<file path="src/rtl/imem_loader_if.sv">
// rtl/imem_loader_if.sv - byte stream, instruction-memory write port and boot status bundle
interface imem_loader_if #(
  parameter int ADDR_WIDTH = 8
);
  logic [7:0]            in_data;
  logic                  in_valid;
  logic                  in_ready;
  logic [ADDR_WIDTH-1:0] wr_addr;
  logic [31:0]           wr_data;
  logic                  wr_enable;
  logic                  cpu_hold;
  logic                  done;
  logic                  error;

  modport master (
    output in_data, in_valid,
    input  in_ready, wr_addr, wr_data, wr_enable, cpu_hold, done, error
  );

  modport slave (
    input  in_data, in_valid,
    output in_ready, wr_addr, wr_data, wr_enable, cpu_hold, done, error
  );
endinterface

</file>
<file path="src/rtl/imem_loader.sv">
// rtl/imem_loader.sv - boot loader writing big-endian words to instruction memory, XOR-checked
module imem_loader #(
  parameter int ADDR_WIDTH = 8,
  parameter int DEPTH      = 256
) (
  input  logic         clk,
  input  logic         rst,
  imem_loader_if.slave bus
);
  localparam logic [2:0] S_CNT_HI = 3'd0;
  localparam logic [2:0] S_CNT_LO = 3'd1;
  localparam logic [2:0] S_DATA   = 3'd2;
  localparam logic [2:0] S_CSUM   = 3'd3;
  localparam logic [2:0] S_DONE   = 3'd4;
  localparam logic [2:0] S_ERR    = 3'd5;
  localparam logic [15:0] DEPTH_W = 16'(DEPTH);

  logic [2:0]            r_state;
  logic [15:0]           r_count;
  logic [1:0]            r_byte_idx;
  logic [ADDR_WIDTH-1:0] r_word_idx;
  logic [7:0]            r_xor;
  logic [31:0]           r_word;
  logic [ADDR_WIDTH-1:0] r_wr_addr;
  logic [31:0]           r_wr_data;
  logic                  r_wr_enable;
  logic                  r_cpu_hold;
  logic                  r_done;
  logic                  r_error;

  logic                  w_ready;
  logic                  w_accept;
  logic [15:0]           w_count_full;
  logic [31:0]           w_word_asm;
  logic [7:0]            w_xor_next;
  logic                  w_last_word;

  assign w_ready      = (r_state == S_CNT_HI) || (r_state == S_CNT_LO) ||
                        (r_state == S_DATA)   || (r_state == S_CSUM);
  assign w_accept     = bus.in_valid && w_ready;
  assign w_count_full = {r_count[15:8], bus.in_data};
  assign w_word_asm   = {r_word[23:0], bus.in_data};
  assign w_xor_next   = r_xor ^ bus.in_data;
  // Word index is compared in 16 bits so N = DEPTH needs no extra index bit.
  assign w_last_word  = ({{(16-ADDR_WIDTH){1'b0}}, r_word_idx} == (r_count - 16'd1));

  always_ff @(posedge clk or posedge rst) begin
    if (rst) begin
      r_state     <= S_CNT_HI;
      r_count     <= '0;
      r_byte_idx  <= '0;
      r_word_idx  <= '0;
      r_xor       <= '0;
      r_word      <= '0;
      r_wr_addr   <= '0;
      r_wr_data   <= '0;
      r_wr_enable <= 1'b0;
      r_cpu_hold  <= 1'b1;
      r_done      <= 1'b0;
      r_error     <= 1'b0;
    end else begin
      r_wr_enable <= 1'b0;
      if (w_accept) begin
        r_xor <= w_xor_next;
        case (r_state)
          S_CNT_HI: begin
            r_count[15:8] <= bus.in_data;
            r_state       <= S_CNT_LO;
          end
          S_CNT_LO: begin
            r_count <= w_count_full;
            if ((w_count_full == 16'd0) || (w_count_full > DEPTH_W)) begin
              r_state <= S_ERR;
              r_error <= 1'b1;
            end else begin
              r_state <= S_DATA;
            end
          end
          S_DATA: begin
            r_word     <= w_word_asm;
            r_byte_idx <= r_byte_idx + 2'd1;
            if (r_byte_idx == 2'd3) begin
              r_wr_enable <= 1'b1;
              r_wr_addr   <= r_word_idx;
              r_wr_data   <= w_word_asm;
              if (w_last_word) begin
                r_state <= S_CSUM;
              end else begin
                r_word_idx <= r_word_idx + 1'b1;
              end
            end
          end
          S_CSUM: begin
            if (w_xor_next == 8'h00) begin
              r_state    <= S_DONE;
              r_done     <= 1'b1;
              r_cpu_hold <= 1'b0;
            end else begin
              r_state <= S_ERR;
              r_error <= 1'b1;
            end
          end
          default: begin
          end
        endcase
      end
    end
  end

  assign bus.in_ready  = w_ready;
  assign bus.wr_addr   = r_wr_addr;
  assign bus.wr_data   = r_wr_data;
  assign bus.wr_enable = r_wr_enable;
  assign bus.cpu_hold  = r_cpu_hold;
  assign bus.done      = r_done;
  assign bus.error     = r_error;
endmodule
</file>
<file path="src/flat_wrapper.sv">
// flat-port wrapper written by rule: the top's interface ports become plain ports
module imem_loader_flat 
#(
  parameter int ADDR_WIDTH = 8,
  parameter int DEPTH      = 256
)
  (clk, rst, bus_in_data, bus_in_valid, bus_in_ready, bus_wr_addr, bus_wr_data, bus_wr_enable, bus_cpu_hold, bus_done, bus_error);
  imem_loader_if #(.ADDR_WIDTH(ADDR_WIDTH)) bus_i ();
  input  logic clk;
  input  logic rst;
  input wire logic [$bits(bus_i.in_data)-1:0] bus_in_data;
  input wire logic [$bits(bus_i.in_valid)-1:0] bus_in_valid;
  output wire logic [$bits(bus_i.in_ready)-1:0] bus_in_ready;
  output wire logic [$bits(bus_i.wr_addr)-1:0] bus_wr_addr;
  output wire logic [$bits(bus_i.wr_data)-1:0] bus_wr_data;
  output wire logic [$bits(bus_i.wr_enable)-1:0] bus_wr_enable;
  output wire logic [$bits(bus_i.cpu_hold)-1:0] bus_cpu_hold;
  output wire logic [$bits(bus_i.done)-1:0] bus_done;
  output wire logic [$bits(bus_i.error)-1:0] bus_error;
  assign bus_i.in_data = bus_in_data;
  assign bus_i.in_valid = bus_in_valid;
  assign bus_in_ready = bus_i.in_ready;
  assign bus_wr_addr = bus_i.wr_addr;
  assign bus_wr_data = bus_i.wr_data;
  assign bus_wr_enable = bus_i.wr_enable;
  assign bus_cpu_hold = bus_i.cpu_hold;
  assign bus_done = bus_i.done;
  assign bus_error = bus_i.error;
  imem_loader #(.ADDR_WIDTH(ADDR_WIDTH), .DEPTH(DEPTH)) u_core (.clk(clk), .rst(rst), .bus(bus_i));
endmodule
</file>
<file path="config.mk">
export PLATFORM = asap7
export DESIGN_NAME = imem_loader_flat
export DESIGN_NICKNAME = d
export VERILOG_FILES = /design/src/rtl/imem_loader_if.sv /design/src/rtl/imem_loader.sv /design/src/flat_wrapper.sv
export SDC_FILE = /design/constraint.sdc
export NUM_CORES = 1
export LEC_CHECK = 0
export BUFFER_PORTS_ARGS = -buffer_cell BUFx2_ASAP7_75t_R
export CAP_MARGIN = 20
export CORE_ASPECT_RATIO = 0.8
export CORE_MARGIN = 2.5
export CORE_UTILIZATION = 59
export CORNER = BC
export CTS_CLUSTER_SIZE = 24
export DETAILED_ROUTE_END_ITERATION = 7
export PLACE_DENSITY = 0.91
export SYNTH_ARGS = -nofsm -noshare
export SYNTH_HDL_FRONTEND = slang
export SYNTH_SLANG_ARGS = --single-unit
</file>
<file path="constraint.sdc">
# times in ps, capacitances in fF
create_clock -name clk -period 350 [get_ports clk]
set_input_delay 35 -clock clk [delete_from_list [all_inputs] [get_ports clk]]
set_output_delay 35 -clock clk [all_outputs]
set_load 5 [all_outputs]
</file>
# Word-level counts from Yosys, hierarchy flattened
# Index checks and enable logic that the tools add are counted.
dict set report word_totals {
  ff_bits 105
  output_inout_bits 45
  word_cells 57
  in_bits 11
}
dict set report classes {
  n_bitwise 2
  mux 11
  n_eq_ne 9
  reduce_logical 18
  addsub 3
  magnitude_cmp 1
}
# cell n
set ops {}
lappend ops {{8-bit by 16-bit equality test with 1-bit output} 1}
lappend ops {{16-bit by 9-bit > comparator with 1-bit output, second input constant} 1}
lappend ops {{16-bit logical NOT} 1}
lappend ops {{16-bit by 1-bit subtractor with 16-bit output, second input constant} 1}
lappend ops {{3-bit case mux with 4 select lines} 1}
lappend ops {{4-bit AND reduction} 3}
lappend ops {{3-bit two-way mux} 3}
lappend ops {{8-bit by 1-bit adder with 8-bit output, second input constant} 1}
lappend ops {{8-bit logical NOT} 1}
lappend ops {{8-bit bitwise XOR} 1}
lappend ops {{3-bit by 2-bit equality test with 1-bit output, second input constant} 2}
lappend ops {{1-bit two-way mux} 6}
lappend ops {{2-bit != test, second input constant} 3}
lappend ops {{2-bit AND reduction} 3}
lappend ops {{3-bit AND reduction} 2}
lappend ops {{1-bit logical OR} 4}
lappend ops {{4-bit nonzero test} 1}
lappend ops {{3-bit by 1-bit equality test with 1-bit output, second input constant} 1}
lappend ops {{3-bit logical NOT} 1}
lappend ops {{2-bit by 1-bit adder with 2-bit output, second input constant} 1}
lappend ops {{2-bit equality test, second input constant} 1}
lappend ops {{2-bit by 1-bit != test with 1-bit output, second input constant} 1}
lappend ops {{1-bit case mux with 2 select lines} 1}
lappend ops {{2-bit nonzero test} 1}
lappend ops {{2 further kinds} 2}

# Logic depth before layout (Yosys ltp)
# Gate-level depths: netlist (run 1).
dict set report depth {
  word_depth 6
  depth_mapped 10
  depth_no_buf 7
}

# Worst setup path after synthesis (run 1)
# OpenSTA, ideal clock, no wires.
dict set report synth_path {
  path_kind {register to register}
  from {reg u_core.r_count[1]}
  to {reg u_core.r_word_idx[6]}
  path_stages_with_launch 10
  required_ps 335.3
  period_less_slack_ps 257.4
  arrival_time_ps 242.7
  path_buffers 2
  setup_ps 14.7
  setup_slack_ps 92.6
  path_cell_list {DFFASRHQNx1 -> AND4x1 -> BUFx6f -> AND4x1 -> XNOR2x1 -> OR5x1 -> OR4x1 -> BUFx6f -> NAND3x1 -> AO22x2}
}
dict set report synth_between {
  elab_chain_cells 4
}
# item line
set synth_rtl {}
lappend synth_rtl {{start, declared} imem_loader.sv:19} ;# logic [15:0] r_count;
lappend synth_rtl {{start signal, assigned} imem_loader.sv:71} ;# r_count <= w_count_full;
lappend synth_rtl {{16-bit by 1-bit subtractor with 16-bit output} imem_loader.sv:45} ;# assign w_last_word = ({{(16-ADDR_WIDTH){1'b0}}, r_word_idx} == (r_count - 16'd1));
lappend synth_rtl {{8-bit by 16-bit equality test with 1-bit output} imem_loader.sv:45}
lappend synth_rtl {{1-bit NOT (no line)} --}
lappend synth_rtl {{4-bit AND reduction (no line)} --}
lappend synth_rtl {{end signal, assigned} imem_loader.sv:89} ;# r_word_idx <= r_word_idx + 1'b1;
lappend synth_rtl {{end, declared} imem_loader.sv:21} ;# logic [ADDR_WIDTH-1:0] r_word_idx;
# No other way between the ends.
# A chain may end at the register's enable or synchronous reset.

# Worst setup path after layout (run 1)
dict set report layout_path {
  from {reg u_core.r_count[0]}
  to {reg u_core.r_word_idx[6]}
}
# The elaborated chain is that of the path after synthesis.

==> flow_summary.toml, run 1 <==
[yosys]
yosysUniqueCellTypes = 35
synth_cells = 471
synthArstFlopShare_pct = 100.0
yosys.area.top_type = "DFFASRHQNx1"
synth_seq_cells = 105
synth.cell_area_sq_um = 74.72
synth_most_common_cell = "DFFASRHQNx1"
synth_warnings = 1
synth_top_area_share_pct = 53.27
ys.flop_type = "DFFASRHQNx1"
syn_area_per_cell_sq_um = 0.1586
synth_common_cells = "DFFASRHQNx1, OA21x2, INVx1, NAND2x1, AOI21x1"
synthTopCellsByArea = "DFFASRHQNx1, OA21x2, NAND2x1, XNOR2x2, AOI21x1"
yosysSeqAreaShare_pct = 53.27

[floorplanning]
die_h_um = 15.07
ios = 56
start_util_pct = 61.36
coreArea_sq_um = 121.8
die_w_um = 17.58
row_count = 36
fp.dieArea_sq_um = 264.9

[sta]
grt_setup_unrepaired = "no"
whs_ps = 5.619
fmax_mhz = 3269
skew_ps = 4.953
setup_tns_ps = 0
tightest_slew_ps = 125.2
finalHoldViolations = 0
drv_slew = 0
slew_headroom_pct = 60.86
finalSetupViolCount = 0
setup_ws_ps = 44.05
finalCritPeriodShare_pct = 87.41
fin_crit_ps = 306.0

[place]
dp_hpwl_mm = 1.001
numPortBuffers = 55
routabilityCongestion = 0.5489
place_ws_ps = 48.86
place_inst = 685

[setup_path]
critPathMaxFanout = 10
cp_data_required_time_ps = 386
crit_path_start = "u_core.r_count[0]$_DFFE_PP0P_"
reg2regPathDepth = 7
critPathLaunchType = "flip-flop"
cp_data_arrival_time_ps = 342
r2r_start = "u_core.r_count[0]$_DFFE_PP0P_"
crit_path_end_kind = "flip-flop"
critical_path_class = "reg -> reg"

[clock_network]
htree_levels = 3
cts_resized = 0
post_cts.repair.setup_buffers = 0
holdBufCountCts = 0
root_buffer = "BUFx4"
cts_buffers = 9
clock_latency_ps = 51
clk_pin_slew_ps = 23
numClockSinks = 105
cts_tree = "done"
clk_path_buf_depth = 2

[global_routing]
groute.usage.overall_pct = 6.404
overflow = 0
grt_max_degree = 51
grt_pass1_wl_mm = 2.224
grt_pass1_vias = 4435

[power]
p_per_area_mw_per_mm2 = 6852
pwr-share-clk_pct = 40.8
total_power_w = 0.0005869
p_sw_share_pct = 30.64
internal-power_w = 0.0004070
vdd_drop_max_mv = 3.214
p_comb_share_pct = 5.4
pwr-share-seq_pct = 53.8
p_sw_w = 0.0001799
leakagePower_nw = 48.35

[drt]
ant_nets = 0
m3_length_um = 685
drt_pre_antenna_iters = 3
dr.max_layer_used = "M5"
drc = 0
vias_per_cell = 6.659
drt-initial-drc-count = 104
wire_per_inst_um = 1.947
drt-total-wl_mm = 1.365
m4_length_um = 162
wl_m2_um = 481
vias = 4668

[job]
drv_cap = 0

[layout]
drive_above_1_share_pct = 32.11
antennaDiodeCount = 0
nets = 635
stdcell_count = 701
area_growth_pct = 14.63

[status]
status = "finished, final reports clean"

[worst_hold_path]
min_path_cells = 3
hp-start = "bus_in_data[3]"
hp-class = "in -> reg"
[power groups by stage]
stage               logic (W)  registers [W]  clock network [W]
floorplan           0.0000217       0.000329                  0
global placement    0.0000311       0.000326                  0
detailed placement  0.0000313       0.000326                  0
CTS                 0.0000314       0.000316           0.000242
global route        0.0000343       0.000316           0.000253
finish              0.0000319       0.000316           0.000239
[critical path: stages (launching register included)]
cell and delay, ps:
DFFASRHQNx1 64, AND4x1 54, AND4x1 34, XNOR2x1 9
OR5x1 35, OR4x1 48, NAND3x1 26, AO22x2 21
[flip-flops by register name, indices dropped and copies added (netlist names)]
name	flops
u_core.bus.wr_addr	8
u_core.r_state	3
u_core.bus.cpu_hold	1
u_core.r_xor	8
u_core.bus.done	1
u_core.bus.error	1
u_core.bus.wr_enable	1
u_core.r_byte_idx	2
u_core.bus.wr_data	32
u_core.r_count	16
u_core.r_word_idx	8
u_core.r_word	24
[final cells by class]
cell class	count	area, sq um
tap	72	2.100
clock buffer	10	1.094
timing repair buffer	61	4.593
tie	105	4.593
sequential	105	39.80
multi-input combinational	283	30.34
fill	592	36.11
clock inverter	6	0.4957
inverter	59	2.639
[cells by family (layout without fill, tap and decap cells)]
group           count (synthesis)  after routing  share of synthesized area, %
other cells                     1            105                       0.05854
xor+xnor                       35             35                         7.649
flops                         105            105                         53.27
buf+inv                        82            136                         6.068
simple gates                  137            137                         17.21
compound gates                111            111                         15.75
[cells in the final DEF, fill, tap and decap left out, types with 2 or more instances in the layout]
cell type / n
AND2x2: 19
AND3x1: 16
AND3x2: 3
AND4x1: 7
AND4x2: 2
AO21x1: 15
AOI211x1: 3
AOI21x1: 24
BUFx2: 55
BUFx3: 5
BUFx4: 9
DFFASRHQNx1: 105
INVx1: 56
INVx2: 2
INVx3: 5
INVx5: 2
NAND2x1: 57
NAND3x1: 2
NOR2x1: 9
OA21x2: 65
OR3x1: 10
OR4x1: 4
OR5x1: 4
TIEHIx1: 105
XNOR2x1: 6
XNOR2x2: 19
XOR2x2: 9
[metal layers]
metal | vias to the layer above | track usage, %
M3 | 292 | 12.97
M1 | 1719 | -
M5 | 0 | 1.601
M6 | 0 | 0
M7 | - | 0
M4 | 41 | 2.584
M2 | 2616 | 14.09
[final timing paths]
path                                                 endpoint  slack (ps)
max                          u_core.r_word_idx[6]$_DFFE_PP0P_          44
min                             u_core.r_count[3]$_DFFE_PP0P_           6
min in group asynchronous  u_core.bus.wr_data[30]$_DFFE_PP0P_           8
min reg2reg                      u_core.bus.error$_DFFE_PP0P_          38
max in group asynchronous  u_core.bus.wr_data[11]$_DFFE_PP0P_         248
max reg2reg                  u_core.r_word_idx[6]$_DFFE_PP0P_          44
[stage by stage]
step           util [%]  cell area, sq um
2_1_floorplan         -             79.27
3_3_place_gp      69.04             84.07
3_5_place_dp      69.04             84.07
4_1_cts           70.34             85.66
5_1_grt           70.34             85.66
6_report          70.34             85.66
Note: power is estimated with default switching activity, not from simulation.
==> run 2, diff against run 1 <==
==> constraint.sdc (replaced) <==
# times in ps, capacitances in fF
create_clock -name clk -period 350 [get_ports clk]
set_input_delay 0 -clock clk [delete_from_list [all_inputs] [get_ports clk]]
set_output_delay 0 -clock clk [all_outputs]
set_load 5 [all_outputs]
==> run 2 against run 1 <==
The flow now finishes with violations (negative hold slack). Critical endpoint unchanged. Die area unchanged. Critical path depth unchanged. Register-to-register slack got worse by 6 ps. Clock-buffer cell count increased by 1. Wire length increased by 11%. Combinational power increased by 24%. Highest routed layer unchanged. Critical path type unchanged. Largest power group unchanged. Core utilization increased by 2.4 points. Final cell count increased by 5.1%.
==> flow_summary.toml, run 2 (same netlist as run 1, synthesis figures left out) <==
[place]
dp_hpwl_mm = 1.019
routabilityCongestion = 0.5527
place_area_sq_um = 83.98
numPortBuffers = 55

[sta]
tightest_slew_ps = 151.7
whs_ps = -1.194
finalSetupViolCount = 0
setup_tns_ps = 0
drv_slew = 0
grt_setup_unrepaired = "no"
finalHoldViolations = 3
fin_crit_ps = 311.9
fmax_mhz = 3206
skew_ps = 4.402
slew_headroom_pct = 52.60
finalCritPeriodShare_pct = 89.12

[drt]
wire_per_inst_um = 2.053
drt-initial-drc-count = 151
vias_per_cell = 6.689
vias = 4930
ant_nets = 0
drt-total-wl_mm = 1.513
drc = 0
drt_pre_antenna_iters = 4

[global_routing]
grt_max_degree = 45
overflow = 0
grt_pass1_vias = 4712
groute.usage.overall_pct = 7.000
grt_pass1_wl_mm = 2.411

[layout]
nets = 671
final_cell_area_sq_um = 88.60
drive_above_1_share_pct = 35.79
antennaDiodeCount = 0
largest_reg_flops = 32
area_growth_pct = 18.58
layout_common_cells = "DFFASRHQNx1, TIEHIx1, BUFx2, OA21x2, NAND2x1"

[clock_network]
numClockSinks = 105
post_cts.repair.setup_buffers = 0
clock_latency_ps = 50
clk_pin_slew_ps = 24
root_buffer = "BUFx4"
cts_tree = "done"
cts_resized = 0
cts_buffers = 9
clk_path_buf_depth = 2
htree_levels = 3

[setup_path]
reg2regPathDepth = 7
critPathMaxFanout = 10
critical_path_class = "reg -> reg"
cp_data_arrival_time_ps = 348
cp_data_required_time_ps = 386
critPathLaunchType = "flip-flop"
crit_path_end_kind = "flip-flop"
rrSetupSlack_ps = 38

[floorplanning]
row_count = 36
die_w_um = 17.58
start_util_pct = 61.36
ios = 56
fp.dieArea_sq_um = 264.9
die_h_um = 15.07
coreArea_sq_um = 121.8

[power]
p_per_area_mw_per_mm2 = 6863
leakagePower_nw = 50.37
vdd_drop_max_mv = 2.787

[status]
status = "finished, violations left"
violations = "negative hold slack"

[worst_hold_path]
hp-class = "in -> async"

[job]
drv_cap = 0
[run 2: worst paths after layout]
kind / to / startpoint
setup / recovery: u_core.r_word_idx[6]$_DFFE_PP0P_ / u_core.r_count[0]$_DFFE_PP0P_
hold / removal: u_core.bus.wr_enable$_DFF_PP0_ / rst
setup reg to reg: u_core.r_word_idx[6]$_DFFE_PP0P_ / u_core.r_count[0]$_DFFE_PP0P_
hold reg to reg: u_core.bus.error$_DFFE_PP0P_ / u_core.bus.error$_DFFE_PP0P_
max in group asynchronous: u_core.r_word[8]$_DFFE_PP0P_ / rst
min in group clk: u_core.r_count[5]$_DFFE_PP0P_ / bus_in_data[5]
[run 2: per-layer routing]
layer | GRT usage, % | vias to the layer above | share of wire (%) | wire length (um)
M1 | - | 1793 | - | -
M2 | 14.97 | 2689 | 32 | 483
M3 | 14.51 | 398 | 51 | 769
M4 | 2.928 | 50 | 15 | 222
M5 | 1.677 | 0 | 2.5 | 38
M6 | 0 | 0 | 0 | 0
M7 | 0 | - | 0 | 0
[run 2: final cells by class]
type / instances / area [sq um]
Sequential cell: 105 / 39.80
Fill cell: 557 / 33.17
Multi-Input combinational cell: 283 / 30.34
Timing Repair Buffer: 97 / 7.203
Tie cell: 105 / 4.593
Inverter: 59 / 2.639
Tap cell: 72 / 2.100
Clock buffer: 11 / 1.268
Clock inverter: 5 / 0.6561
[run 2: metrics by stage]
step	util, %	instances	total power (W)	setup slack, ps	hold slack [ps]
finish	72.76	737	0.0006080	38.08	-1.194
global route	72.76	737	0.0006234	33.91	2.104
CTS	72.70	736	0.0006080	41.83	0.2946
detailed placement	68.97	684	0.0003573	47.63	26.13
global placement	68.97	684	0.0003570	56.35	25.22
floorplan	-	575	0.0003507	75.78	1.490
[run 2: critical path, stage by stage, from the launching register on]
cell	delay (ps)
DFFASRHQNx1	65
AND4x1	54
AND4x1	34
XNOR2x1	8
OR5x1	36
OR4x1	48
NAND3x1	27
AO22x2	22
[run 2: power breakdown]
part	leakage, nW	total, W	switching, W	internal [W]
clock	1.33	0.000253	0.000155	0.0000977
sequential	12.1	0.000316	0	0.000316
combinational	36.9	0.0000397	0.0000289	0.0000108
[run 2: timing repair]
item | in CTS | in global routing
endpoints found under the setup margin | 0 | 0
hold endpoints to repair | 83 | 1
hold buffers | 36 | 1
